File: src/rtl/phy_rx_lane.sv
// phy_rx_lane: one receive lane of the PHY.
// Deserialises an MSB-first bit stream and locks byte alignment on COM.
// Once locked, packs data bytes into 32-bit words with a one-cycle valid strobe.
module phy_rx_lane #(
  parameter logic [7:0]  COM       = 8'hBC,
  parameter logic [7:0]  IDLE      = 8'h7C,
  parameter int unsigned COM_COUNT = 4
) (
  input  logic        clk,
  input  logic        reset,
  input  logic        serial_in,
  output logic [31:0] data_out,
  output logic        valid_out,
  output logic        active_out,
  output logic        frame_err
);

  localparam int unsigned CNT_W = 4;
  localparam logic [CNT_W-1:0] COM_TARGET = CNT_W'(COM_COUNT);

  typedef enum logic [1:0] {
    SEARCH = 2'd0,
    ALIGN  = 2'd1,
    ACTIVE = 2'd2
  } state_t;

  state_t           state;
  logic [7:0]       sr;
  logic [2:0]       bit_cnt;
  logic [CNT_W-1:0] com_cnt;
  logic [1:0]       byte_idx;
  logic [23:0]      word;

  logic [7:0] win_c;
  logic       byte_done_c;
  logic       ctrl_c;

  // Byte completing on this edge, and whether it ends an aligned byte slot.
  assign win_c       = {sr[6:0], serial_in};
  assign byte_done_c = (bit_cnt == 3'd7);
  assign ctrl_c      = (win_c == COM) || (win_c == IDLE);

  // Alignment state machine, word packer and registered outputs.
  always_ff @(posedge clk or negedge reset) begin
    if (!reset) begin
      state      <= SEARCH;
      sr         <= 8'd0;
      bit_cnt    <= 3'd0;
      com_cnt    <= '0;
      byte_idx   <= 2'd0;
      word       <= 24'd0;
      data_out   <= 32'd0;
      valid_out  <= 1'b0;
      active_out <= 1'b0;
      frame_err  <= 1'b0;
    end else begin
      sr        <= win_c;
      bit_cnt   <= bit_cnt + 3'd1;
      valid_out <= 1'b0;
      frame_err <= 1'b0;

      case (state)
        SEARCH: begin
          // Any bit offset may start alignment; the boundary is fixed here.
          if (win_c == COM) begin
            bit_cnt <= 3'd0;
            com_cnt <= CNT_W'(1);
            if (COM_TARGET == CNT_W'(1)) begin
              state      <= ACTIVE;
              active_out <= 1'b1;
              byte_idx   <= 2'd0;
            end else begin
              state <= ALIGN;
            end
          end
        end

        ALIGN: begin
          if (byte_done_c) begin
            if (win_c == COM) begin
              com_cnt <= com_cnt + CNT_W'(1);
              if ((com_cnt + CNT_W'(1)) == COM_TARGET) begin
                state      <= ACTIVE;
                active_out <= 1'b1;
                byte_idx   <= 2'd0;
              end
            end else begin
              com_cnt <= '0;
              state   <= SEARCH;
            end
          end
        end

        ACTIVE: begin
          // Sticky until reset; control symbols only matter mid-word.
          if (byte_done_c) begin
            if (ctrl_c) begin
              if (byte_idx != 2'd0) begin
                byte_idx  <= 2'd0;
                word      <= 24'd0;
                frame_err <= 1'b1;
              end
            end else if (byte_idx == 2'd3) begin
              data_out  <= {word, win_c};
              valid_out <= 1'b1;
              byte_idx  <= 2'd0;
              word      <= 24'd0;
            end else begin
              case (byte_idx)
                2'd0:    word[23:16] <= win_c;
                2'd1:    word[15:8]  <= win_c;
                default: word[7:0]   <= win_c;
              endcase
              byte_idx <= byte_idx + 2'd1;
            end
          end
        end

        default: state <= SEARCH;
      endcase
    end
  end

endmodule

File: config.mk
export PLATFORM = ihp-sg13g2
export DESIGN_NAME = phy_rx_lane
export DESIGN_NICKNAME = d
export VERILOG_FILES = /design/src/rtl/phy_rx_lane.sv
export SDC_FILE = /design/constraint.sdc
export NUM_CORES = 1
export LEC_CHECK = 0
export BUFFER_PORTS_ARGS = -buffer_cell sg13g2_buf_2
export CORE_ASPECT_RATIO = 0.75
export CORE_MARGIN = 24
export CORE_UTILIZATION = 39
export CTS_CLUSTER_DIAMETER = 40
export DETAILED_ROUTE_END_ITERATION = 7
export HOLD_SLACK_MARGIN = 0.12
export PLACE_DENSITY_LB_ADDON = 0.3
export SLEW_MARGIN = 30
export SYNTH_ARGS = -nofsm -noshare
export SYNTH_HDL_FRONTEND = slang
export SYNTH_SLANG_ARGS = --single-unit
export TNS_END_PERCENT = 50
File: constraint.sdc
create_clock -name clk -period 3.03 [get_ports clk]
set_input_delay 0.4545 -clock clk [delete_from_list [all_inputs] [get_ports clk]]
set_output_delay 0.4545 -clock clk [all_outputs]
set_load 0.05 [all_outputs]
==> Yosys cells after proc, flatten, opt, wreduce, memory -nomap -nowiden <==
Cells that the tools add are included.
{ "totals": {"reg_bits": 77, "in_bits": 3, "wordCells": 84} }
{ "classes": {"n_addsub": 3, "eq_ne": 17, "muxes": 33, "n_bitwise": 2, "reduce_logical": 17} }
{ "ops": {"columns": ["operator", "count"], "rows": [
  ["$mux W24", 3],
  ["$mux W8", 3],
  ["$reduce_and A4 Y1", 6],
  ["$mux W2", 11],
  ["$mux W4", 3],
  ["$ne A2 B2 Y1 const B", 5],
  ["$eq A8 B7 Y1 const B", 1],
  ["$eq A8 B8 Y1 const B", 1],
  ["$mux W1", 8],
  ["$pmux W4 S2", 1],
  ["$mux W3", 2],
  ["$ne A3 B3 Y1 const B", 2],
  ["$pmux W2 S3", 1],
  ["$reduce_and A6 Y1", 1],
  ["$reduce_bool A2 Y1", 3],
  ["$reduce_bool A3 Y1", 2],
  ["$add A4 B1 Y4 const B", 1],
  ["$eq A2 B1 Y1 const B", 2],
  ["$eq A2 B2 Y1 const B", 2],
  ["$eq A4 B3 Y1 const B", 1],
  ["$logic_not A2 Y1", 2],
  ["$pmux W2 S2", 1],
  ["$add A3 B1 Y3 const B", 1],
  ["$eq A3 B3 Y1 const B", 1],
  ["other kinds (7)", 8]
]} }

==> Logic depth before layout (Yosys ltp) <==
Gate-level depths: netlist of the first run.
{ "depth": {"word_depth": 6, "ltp_mapped": 8, "ltp_nobuf": 5} }

==> Worst setup path before layout of the first run <==
Ideal clock, no wire load.
{ "synth_path": {"path_kind": "input to register", "start": "input serial_in", "end": "register data_out[0]", "setup_ps": 123, "arrival_time_ps": 1234, "required_time_ps": 2907, "path_slack_ps": 1673, "path_stages": 7, "n_path_buf": 3, "path_cell_list": "or2_1 -> buf_1 -> or3_1 -> nand4_1 -> buf_4 -> buf_8 -> mux2_1"} }
{ "synth_via": {"elab_chain_len": 4, "elab_cells_between_ends": 5} }
{ "synth_rtl": {"columns": ["element", "line_no", "source"], "rows": [
  ["start: declaration", "11", "input logic serial_in,"],
  ["$eq A8 B8 Y1 / $eq A8 B7 Y1 (equally long branches)", "41", "assign ctrl_c = (win_c == COM) || (win_c == IDLE);"],
  ["$logic_or A1 B1 Y1", "41", null],
  ["$not A1 Y1 (no line)", null, null],
  ["$reduce_and A4 Y1 (no line)", null, null],
  ["end signal: assignment", "104", "data_out <= {word, win_c};"],
  ["end: declaration", "12", "output logic [31:0] data_out,"]
]} }
Parallel ways exist; a longest one is shown, timed or not.
A chain may end at the register's enable or synchronous reset.

==> Final worst setup path of the first run <==
{ "layout_path": {"start": "register sr[2]", "end": "register data_out[6]"} }
{ "layout_via": {"elab_chain_len": 4, "elab_cells_between_ends": 5} }
{ "layout_rtl": {"columns": ["element", "line_no", "source"], "rows": [
  ["start: declaration", "28", "logic [7:0] sr;"],
  ["start signal: assignment", "57", "sr <= win_c;"],
  ["$eq A8 B8 Y1 / $eq A8 B7 Y1 (equally long branches)", "41", null],
  ["$logic_or A1 B1 Y1 *", "41", null],
  ["$not A1 Y1 (no line) *", null, null],
  ["$reduce_and A4 Y1 (no line) *", null, null]
]} }
Every way passes the cells marked *; elsewhere a longest branch is shown, timed or not.

==> qor.csv, run 1 <==
stage,metric,value,unit
run_status,status,"complete, but fails checks",
run_status,violations in the final reports,fanout limit,
synthesis,area share of the largest cell type after synthesis,0.641,
detailed_routing,starting DRC count in detailed routing,97,
floorplan,Core ar.,14500,um^2
detailed_routing,DR WL Metal4,44,um
detailed_routing,WL/cell,27.6,um
grt,total track usage,0.0458,
synthesis,Yosys top cell by area,dfrbpq_1,
sta,"Setup violations, final",0,
worst_setup_path,CP endpoint kind,flip-flop,
floorplan,Initial Util,0.407,
clock_tree,Bufs on Longest Clock Path,2,
placed_design,Placed Area,6200,um^2
synthesis,Yosys reg bits,77,
floorplan,die height,154,um
floorplan,Row Count,27,
sta,fmax,534,MHz
power,P_sw,965,uW
floorplan,Die Span X,190,um
detailed_routing,via/cell ratio,6.32,
clock_tree,post-CTS setup buffers,0,
floorplan,I/O pin total,38,
sta,max-fanout violation count,1,
job,max cap viols,0,
detailed_routing,drt drc,0,
detailed_routing,DR WL Metal3,4940,um
sta,slew margin rel.,0.792,
worst_setup_path,max incr delay on CP,0.40,ns
power,Flop pwr share,0.507,
detailed_routing,DRT Wirelength,9550,um
detailed_routing,top layer in use,Metal4,
final_layout,Antenna diodes,0,
final_layout,share of cells above drive strength 1,0.171,
synthesis,ys flop type,dfrbpq_1,
synthesis,Avg Inst Size Synth,21.0,um^2
worst_setup_path,Worst Path Buf+Inv,2,
placed_design,detailed placement HPWL,7180,um
final_layout,Finished Cell Area,6970,um^2
detailed_routing,Vias,2185,
grt,number of global-route vias before repair,2335,
clock_tree,Root Buffer,buf_8,
grt,global route overflow,0,
detailed_routing,drt pass-1 iters,4,
sta,setup TNS,0,ns
clock_tree,CTS tree,done,
grt,antenna violations before repair,0,
worst_setup_path,CP Cell Sequence,"nand4_1, or3_1, nand4_1, buf_1, buf_1, mux2_1",
power,Max VDD drop,2.96,mV
power,leak pwr,518,nW
floorplan,n_taps,0,
final_layout,nets,348,
synthesis,most common cell in the synthesized netlist,dfrbpq_1,
sta,fin. max-slew vios,0,
clock_tree,"Hold-fix buffers, CTS",0,
sta,Clock Skew,0.00760,ns
clock_tree,PostCTS Resize Cnt,0,
worst_setup_path,Setup crit start kind,flip-flop,
clock_tree,"Reg clk slew, reported paths",0.03,ns
sta,final hold viol count,0,
sta,unrepaired setup endpoints after global routing,false,
placed_design,GP Congestion,0.486,
power,Power Density,559,nW/um^2
worst_setup_path,Critical Path AT,2.05,ns
clock_tree,CTS Buf Count,17,
sta,Final Cycle Share,0.619,
synthesis,synth cell count leaders,"dfrbpq_1, o21ai_1, nand2_1",
synthesis,sequential area share after synthesis,0.641,
clock_tree,Sink Count,77,
power,Switching Share,0.248,
synthesis,Syn Inst Count,280,
synthesis,Syn Nets,283,
synthesis,largest cells by area after synthesis,"dfrbpq_1, mux2_1, o21ai_1",
grt,global-route wire length before repair,15000,um
worst_setup_path,CP top delay family,simple AND/OR/NAND/NOR gates,
detailed_routing,Routed Metal2 length,4570,um
sta,worst-margin pin slew,0.521,ns
min_path,HP Class,reg2reg,
clock_tree,later-pin clock latency in the skew report,0.29,ns
worst_setup_path,slowest cell on the critical path,nand4_1,
worst_setup_path,"critical path fanouts, max",8,
worst_setup_path,WP data required,3.20,ns
grt,pin count of the biggest net entering global routing,17,
placed_design,IO buf count,37,
synthesis,Cell variety after synth,29,
power,power share of the clock group,0.285,
power,Gate power share,0.208,
clock_tree,# H-tree levels,4,
power,P_int,2.93,mW
synthesis,synthesized cell area,5880,um^2
detailed_routing,Final ANT Viol Nets,0,
floorplan,full die area,29300,um^2
sta,Final Critical Period,1.87,ns
final_layout,layout overhead on the synthesized area,18.4,%
worst_setup_path,crit path kind,reg2reg,
synthesis,Yosys warning total,1,
## cells in the final DEF, fill, tap and decap left out
cell	n
buf_2	37
buf_1	24
or2_1	3
and3_1	1
nand2_1	31
a21o_1	3
inv_1	23
xnor2_1	2
buf_8	1
nand3b_1	1
nand4_1	4
nand2b_1	3
mux2_1	25
o21ai_1	34
nor2_1	10
nand3_1	3
nor4_2	2
xor2_1	1
nor2_2	1
buf_16	16
or3_1	2
nor3_2	2
nor4_1	4
a21oi_1	5
nor3_1	6
or4_1	1
dfrbpq_1	77
and2_1	7
a22oi_1	17
## final timing paths
kind / from / to / slack (ns) / depth (start not counted)
max: sr[2]$_DFF_PN0_ / data_out[6]$_DFFE_PN0P_ / 1.16 / 6
min: data_out[26]$_DFFE_PN0P_ / data_out[26]$_DFFE_PN0P_ / 0.28 / 2
max reg2reg: sr[2]$_DFF_PN0_ / data_out[6]$_DFFE_PN0P_ / 1.16 / 6
min reg2reg: data_out[26]$_DFFE_PN0P_ / data_out[26]$_DFFE_PN0P_ / 0.28 / 2
max in group asynchronous: reset / word[21]$_DFFE_PN0P_ / 1.96 / 4
min in group asynchronous: reset / word[12]$_DFFE_PN0P_ / 0.38 / 1
## flip-flops by register name (all words and copies together), names as in the netlist
name,cells
data_out,32
word,24
sr,7
com_cnt,4
bit_cnt,3
byte_idx,2
state,2
active_out,1
frame_err,1
valid_out,1
## worst min-delay path: cells and delay by family (launching register included)
family          cells  cell delay, ns
flops               1            0.18
simple gates        1            0.04
compound gates      1            0.04
## per-layer routing
layer / global-route usage / vias to the layer above
Metal1: - / 1165
Metal3: 0.0846 / 17
Metal2: 0.0997 / 1003
Metal5: 0 / -
Metal4: 0 / 0
## power groups by stage
stage,clock [mW],sequential (mW),combinational (mW)
after global placement,0,1.99,0.821
after floorplan,0,2.25,0.328
after CTS,1.12,1.98,0.826
final,1.11,1.97,0.812
after global routing,1.16,2.01,0.882
after detailed placement,0,1.99,0.824
## metrics by stage
stage	worst slack (ns)	util	hold slack, ns	total power, mW	cells
3_3_place_gp	1.18	0.429	0.274	2.81	326
6_report	1.16	0.482	0.282	3.89	346
4_1_cts	1.18	0.482	0.287	3.93	346
3_5_place_dp	1.08	0.429	0.276	2.81	326
5_1_grt	1.02	0.482	0.297	4.05	346
2_1_floorplan	1.67	-	0.229	2.58	280
## final cells by class
cell class                      instances  area (um^2)
Fill cell                             803         7480
Sequential cell                        77         3770
Multi-Input combinational cell        168         1810
Clock buffer                           17          749
Timing Repair Buffer                   61          510
Inverter                               20          109
Clock inverter                          3         16.3
## cell families after synthesis
family / synth area share
multiplexers: 0.0771
buffers and inverters: 0.0512
XOR/XNOR: 0.00740
flip-flops: 0.641
AO/OA/AOI/OAI: 0.0980
AND/OR/NAND/NOR: 0.125
Power figures use the tool's default switching activity.
==> run 2, diff against run 1 <==
==> constraint.sdc (replaced) <==
create_clock -name clk -period 1.7 [get_ports clk]
set_input_delay 0.255 -clock clk [delete_from_list [all_inputs] [get_ports clk]]
set_output_delay 0.255 -clock clk [all_outputs]
set_load 0.05 [all_outputs]
==> run 2 against run 1 <==
Die area stayed put. Global-route usage is 0.27 points higher. Hold slack worse by 0.0038 ns. Count of clock-buffer cells in the layout stayed put. Critical path depth is 3 higher. Flip-flop and latch count stayed put. Wire length is 5.5% higher. Non-clock buffer count is 12 higher. Largest cell class unchanged. The run still ends with fanout limit unresolved. Largest power group unchanged. Clock power is 80% higher.
==> qor.csv, run 2 (synthesis gave the netlist of run 1 again) <==
stage,metric,value,unit,change
run_status,status,"complete, but fails checks",,
run_status,violations in the final reports,fanout limit,,
sta,max-fanout violation count,1,,unchanged
floorplan,Row Count,27,,unchanged
worst_setup_path,Critical Path AT,1.75,ns,-0.30 ns
clock_tree,Root Buffer,buf_8,,
worst_setup_path,crit path kind,in2reg,,
detailed_routing,WL/cell,28.2,um,+1.9%
sta,Fin Hold WS,0.278,ns,-0.00380 ns
clock_tree,CTS Buf Count,17,,unchanged
worst_setup_path,CP endpoint kind,flip-flop,,
sta,Final Cycle Share,0.937,,
grt,global route overflow,0,,unchanged
clock_tree,# H-tree levels,4,,unchanged
sta,Clock Skew,0.00644,ns,-0.00115 ns
power,Max VDD drop,12.1,mV,+310%
worst_setup_path,WP data required,1.86,ns,-1.34 ns
detailed_routing,starting DRC count in detailed routing,102,,+5.2%
final_layout,Layout fillers,827,,+3.0%
power,Power Density,989,nW/um^2,+77%
final_layout,layout overhead on the synthesized area,20.1,%,
final_layout,number of flip-flops in the largest register,32,,unchanged
final_layout,"most common cell after layout, fill and taps aside",dfrbpq_1,,
sta,worst setup margin,0.108,ns,-1.05 ns
final_layout,Largest Register,data_out,,
final_layout,Final Util,0.489,,+0.00690
placed_design,Placed Area,6280,um^2,+1.3%
placed_design,IO buf count,37,,unchanged
floorplan,full die area,29300,um^2,unchanged
detailed_routing,drt pass-1 iters,4,,unchanged
final_layout,final cell count without fillers,358,,+3.5%
floorplan,Core ar.,14500,um^2,unchanged
detailed_routing,via/cell ratio,6.28,,-0.52%
grt,pin count of the biggest net entering global routing,17,,unchanged
floorplan,I/O pin total,38,,unchanged
clock_tree,post-CTS setup buffers,0,,unchanged
final_layout,Top Registers,"data_out: 32 flops, word: 24 flops, sr: 7 flops",,
grt,number of global-route vias before repair,2376,,+1.8%
sta,setup TNS,0,ns,unchanged
floorplan,Die Span X,190,um,unchanged
placed_design,pre-CTS WS,0.146,ns,-0.937 ns
final_layout,Antenna diodes,0,,unchanged
job,max cap viols,0,,unchanged
power,total power,6.99,mW,+79%
detailed_routing,Final ANT Viol Nets,0,,unchanged
placed_design,detailed placement HPWL,7450,um,+3.8%
detailed_routing,DRT Wirelength,10100,um,+5.5%
detailed_routing,drt drc,0,,unchanged
final_layout,Finished Cell Area,7070,um^2,+1.4%
floorplan,Initial Util,0.407,,unchanged
final_layout,most frequent cells in the layout,"dfrbpq_1, buf_2, o21ai_1",,
sta,slew margin rel.,0.832,,+0.0396
sta,fmax,628,MHz,
worst_setup_path,"critical path fanouts, max",8,,unchanged
min_path,HP Class,reg2reg,,
grt,antenna violations before repair,0,,unchanged
final_layout,nets,360,,+3.4%
clock_tree,CTS tree,done,,
floorplan,die height,154,um,unchanged
sta,worst-margin pin slew,0.421,ns,-0.0992 ns
clock_tree,later-pin clock latency in the skew report,0.29,ns,about the same
grt,total track usage,0.0485,,+0.00270
placed_design,dpl cells,337,,+3.4%
sta,fin. max-slew vios,0,,unchanged
clock_tree,Sink Count,77,,unchanged
placed_design,GP Congestion,0.487,,+0.12%
floorplan,n_taps,0,,unchanged
clock_tree,"Reg clk slew, reported paths",0.03,ns,about the same
grt,global-route wire length before repair,15800,um,+5.0%
sta,"Setup violations, final",0,,unchanged
final_layout,share of cells above drive strength 1,0.170,,about the same
sta,unrepaired setup endpoints after global routing,false,,
worst_setup_path,Setup crit start kind,input port,,
sta,Final Critical Period,1.59,ns,
clock_tree,Bufs on Longest Clock Path,2,,unchanged
detailed_routing,Vias,2249,,+2.9%
sta,final hold viol count,0,,unchanged
power,leak pwr,509,nW,-1.9%
## run 2: changes by cell type in the layout (fill, tap and decap cells not counted), sizes merged
cell / previous run / this run
buf: 78 / 89
dlygate4sd3: 0 / 1
## run 2: worst max-delay path, stage by stage
cell,delay [ns]
dlygate4sd3_1,0.38
buf_2,0.12
or2_1,0.19
or3_1,0.20
nand4_1,0.07
buf_1,0.20
buf_1,0.20
nand2_1,0.09
o21ai_1,0.05
## run 2: metal layers
metal,routed length (um),vias to the layer above,GRT usage
Metal1,-,1192,-
Metal2,4780,1032,0.104
Metal3,5180,25,0.0904
Metal4,113,0,0
Metal5,0,-,0
## run 2: area by class of cell
| type | count | area, um^2 | area share |
|---|---|---|---|
| clock buffers | 17 | 749 | 0.106 |
| clock inverters | 3 | 16.3 | 0.00231 |
| inverters | 20 | 109 | 0.0154 |
| multi-input cells | 168 | 1810 | 0.256 |
| flip-flops and latches | 77 | 3770 | 0.534 |
| repair buffers | 73 | 610 | 0.0863 |
## run 2: worst paths after layout
check                      depth (start not counted)                       end  slack (ns)                     start
max                                                9  data_out[28]$_DFFE_PN0P_        0.11                 serial_in
min                                                2  data_out[27]$_DFFE_PN0P_        0.28  data_out[27]$_DFFE_PN0P_
max reg2reg                                        6       word[4]$_DFFE_PN0P_        0.23           sr[1]$_DFF_PN0_
min reg2reg                                        2  data_out[27]$_DFFE_PN0P_        0.28  data_out[27]$_DFFE_PN0P_
max in group asynchronous                          3       word[1]$_DFFE_PN0P_        1.02                     reset
min in group asynchronous                          2  data_out[30]$_DFFE_PN0P_        0.34                     reset
## run 2: report_power, final
group	switching [mW]	internal, mW	total (mW)
Sequential	0.225	3.31	3.54
Clock	0.588	1.41	2.00
Combinational	0.950	0.501	1.45
## run 2: what timing repair did
action	in CTS	in global routing
setup endpoints to repair	0	8
hold endpoints to repair	1	0
hold buffers	1	0
resized for setup	0	1
==> run 3, diff against run 2 <==
--- a/config.mk
+++ b/config.mk
@@ -6,14 +6,16 @@
 export NUM_CORES = 1
 export LEC_CHECK = 0
 export BUFFER_PORTS_ARGS = -buffer_cell sg13g2_buf_2
+export CELL_PAD_IN_SITES_DETAIL_PLACEMENT = 2
+export CELL_PAD_IN_SITES_GLOBAL_PLACEMENT = 2
 export CORE_ASPECT_RATIO = 0.75
 export CORE_MARGIN = 24
-export CORE_UTILIZATION = 39
+export CORE_UTILIZATION = 37
 export CTS_CLUSTER_DIAMETER = 40
 export DETAILED_ROUTE_END_ITERATION = 7
 export HOLD_SLACK_MARGIN = 0.12
 export PLACE_DENSITY_LB_ADDON = 0.3
-export SLEW_MARGIN = 30
+export SLEW_MARGIN = 20
 export SYNTH_ARGS = -nofsm -noshare
 export SYNTH_HDL_FRONTEND = slang
 export SYNTH_SLANG_ARGS = --single-unit
==> run 3 against run 2 <==
The run still ends with fanout limit unresolved. Sequential power hardly changed. Design area fell by 0.10%. Via count up 1.6%. Clock power about the same. Core utilization shrank 3.0 points. Fmax up 2.8%. Global-route usage up 0.45 points. First-iteration DRC count fell by 5.9%. Count of clock-buffer cells in the layout unchanged. Critical endpoint is now word[14]$_DFFE_PN0P_.
==> qor.csv, run 3 (synthesis gave the netlist of run 1 again) <==
stage,metric,value,unit,change
clock_tree,Sink Count,77,,unchanged
grt,pin count of the biggest net entering global routing,17,,unchanged
final_layout,number of flip-flops in the largest register,32,,unchanged
final_layout,Top Registers,"data_out: 32 flops, word: 24 flops, sr: 7 flops",,
clock_tree,Root Buffer,buf_8,,
grt,global route overflow,0,,unchanged
worst_setup_path,R2R depth,6,,unchanged
clock_tree,CTS Buf Count,17,,unchanged
floorplan,Row Count,28,,+3.7%
run_status,status,"complete, but fails checks",,
placed_design,GP Congestion,0.472,,-3.0%
final_layout,most frequent cells in the layout,"dfrbpq_1, buf_2, o21ai_1",,
sta,final hold viol count,0,,unchanged
placed_design,IO buf count,37,,unchanged
run_status,violations in the final reports,fanout limit,,
detailed_routing,Vias,2284,,+1.6%
floorplan,full die area,30400,um^2,+3.9%
worst_setup_path,"critical path fanouts, max",8,,unchanged
sta,setup TNS,0,ns,unchanged
detailed_routing,drt pass-1 iters,4,,unchanged
worst_setup_path,max incr delay on CP,0.36,ns,-0.02 ns
worst_setup_path,crit path kind,in2reg,,
final_layout,Layout fillers,937,,+13%
final_layout,Largest Register,data_out,,
worst_setup_path,slowest cell on the critical path,dlygate4sd3_1,,
floorplan,Core ar.,15400,um^2,+6.5%
worst_setup_path,CP endpoint kind,flip-flop,,
final_layout,"most common cell after layout, fill and taps aside",dfrbpq_1,,
floorplan,Die Span X,194,um,+2.0%
worst_setup_path,CP Cell Sequence,"dlygate4sd3_1, buf_2, or2_1, buf_1, nor4_1, o21ai_1, and2_1, a21o_1",,
clock_tree,Bufs on Longest Clock Path,2,,unchanged
floorplan,n_taps,0,,unchanged
sta,Final Critical Period,1.55,ns,-0.0438 ns
final_layout,nets,359,,-0.28%
clock_tree,"Reg clk slew, reported paths",0.03,ns,about the same
min_path,HP Class,in2async,,
grt,number of global-route vias before repair,2599,,+9.4%
power,total power,7.01,mW,+0.29%
placed_design,detailed placement HPWL,8240,um,+11%
sta,Clock Skew,0.00347,ns,-0.00297 ns
job,max cap viols,0,,unchanged
sta,slew margin rel.,0.823,,-0.00938
grt,global-route wire length before repair,17700,um,+13%
clock_tree,later-pin clock latency in the skew report,0.30,ns,about the same
final_layout,Antenna diodes,0,,unchanged
sta,max-fanout violation count,1,,unchanged
detailed_routing,Final ANT Viol Nets,0,,unchanged
power,Max VDD drop,12.4,mV,+2.0%
clock_tree,# H-tree levels,4,,unchanged
final_layout,layout overhead on the synthesized area,20.0,%,
placed_design,pre-CTS WS,0.263,ns,+0.117 ns
sta,"Setup violations, final",0,,unchanged
detailed_routing,starting DRC count in detailed routing,96,,-5.9%
detailed_routing,drt drc,0,,unchanged
floorplan,die height,157,um,+1.8%
detailed_routing,via/cell ratio,6.40,,+1.8%
sta,fin. max-slew vios,0,,unchanged
grt,antenna violations before repair,0,,unchanged
sta,worst setup margin,0.151,ns,+0.0438 ns
power,leak pwr,564,nW,+11%
sta,Final Cycle Share,0.911,,-0.0258
grt,total track usage,0.0530,,+0.00450
detailed_routing,WL/cell,30.9,um,+9.6%
clock_tree,post-CTS setup buffers,0,,unchanged
floorplan,Initial Util,0.382,,-0.0249
final_layout,Final Util,0.459,,-0.0304
detailed_routing,DRT Wirelength,11000,um,+9.3%
sta,unrepaired setup endpoints after global routing,false,,
worst_setup_path,Setup crit start kind,input port,,
clock_tree,CTS tree,done,,
final_layout,share of cells above drive strength 1,0.171,,+0.000477
worst_setup_path,WP data required,1.88,ns,+0.02 ns
worst_setup_path,Critical Path AT,1.73,ns,-0.02 ns
power,Power Density,993,nW/um^2,+0.40%
sta,fmax,646,MHz,+2.8%
sta,worst-margin pin slew,0.445,ns,+0.0235 ns
floorplan,I/O pin total,38,,unchanged
==> run 3: changes by cell type in the layout (fill, tap and decap cells not counted), sizes merged <==
cell  before  now
buf       89   88
==> run 3: cell type report <==
class	count	area [um^2]	share of cell area
Inverter	20	109	0.0154
Sequential cell	77	3770	0.534
Multi-Input combinational cell	168	1810	0.256
Timing Repair Buffer	72	602	0.0853
Clock inverter	3	16.3	0.00231
Clock buffer	17	749	0.106
==> run 3: final timing paths <==
path	startpoint	to	slack (ns)
max	serial_in	word[14]$_DFFE_PN0P_	0.15
min	reset	word[12]$_DFFE_PN0P_	0.20
max reg2reg	sr[5]$_DFF_PN0_	data_out[30]$_DFFE_PN0P_	0.22
min reg2reg	sr[0]$_DFF_PN0_	sr[1]$_DFF_PN0_	0.27
max in group asynchronous	reset	word[19]$_DFFE_PN0P_	0.98
min in group clk	sr[0]$_DFF_PN0_	sr[1]$_DFF_PN0_	0.27
==> run 3: timing repair <==
action / in CTS / in global routing
hold endpoints to repair: 1 / 0
resized for setup: 0 / 0
hold buffers: 1 / 0
==> run 3: metrics by stage <==
step | cells | area (um^2) | hold slack [ns]
after floorplan | 280 | 5880 | 0.229
after global placement | 336 | 6280 | 0.269
after detailed placement | 336 | 6280 | 0.264
after CTS | 357 | 7060 | 0.201
after global routing | 357 | 7060 | 0.189
final | 357 | 7060 | 0.201
==> run 3: routing by layer <==
| layer | share of wire | up-vias | global-route usage | wire length [um] |
|---|---|---|---|---|
| Metal1 | - | 1188 | - | - |
| Metal2 | 0.51 | 1076 | 0.128 | 5640 |
| Metal3 | 0.48 | 18 | 0.0883 | 5270 |
| Metal4 | 0.0075 | 2 | 0 | 83 |
| Metal5 | 0.0016 | - | 0 | 18 |
==> run 3: report_power, final <==
part / switching, mW / internal [mW]
clock: 0.588 / 1.41
combinational: 0.971 / 0.500
sequential: 0.225 / 3.31
total: 1.78 / 5.22
==> run 3: critical path: cells and delay by family <==
kind,cells,cell delay [ns]
buffers and inverters,3,0.60
AND/OR/NAND/NOR,3,0.49
AO/OA/AOI/OAI,2,0.39
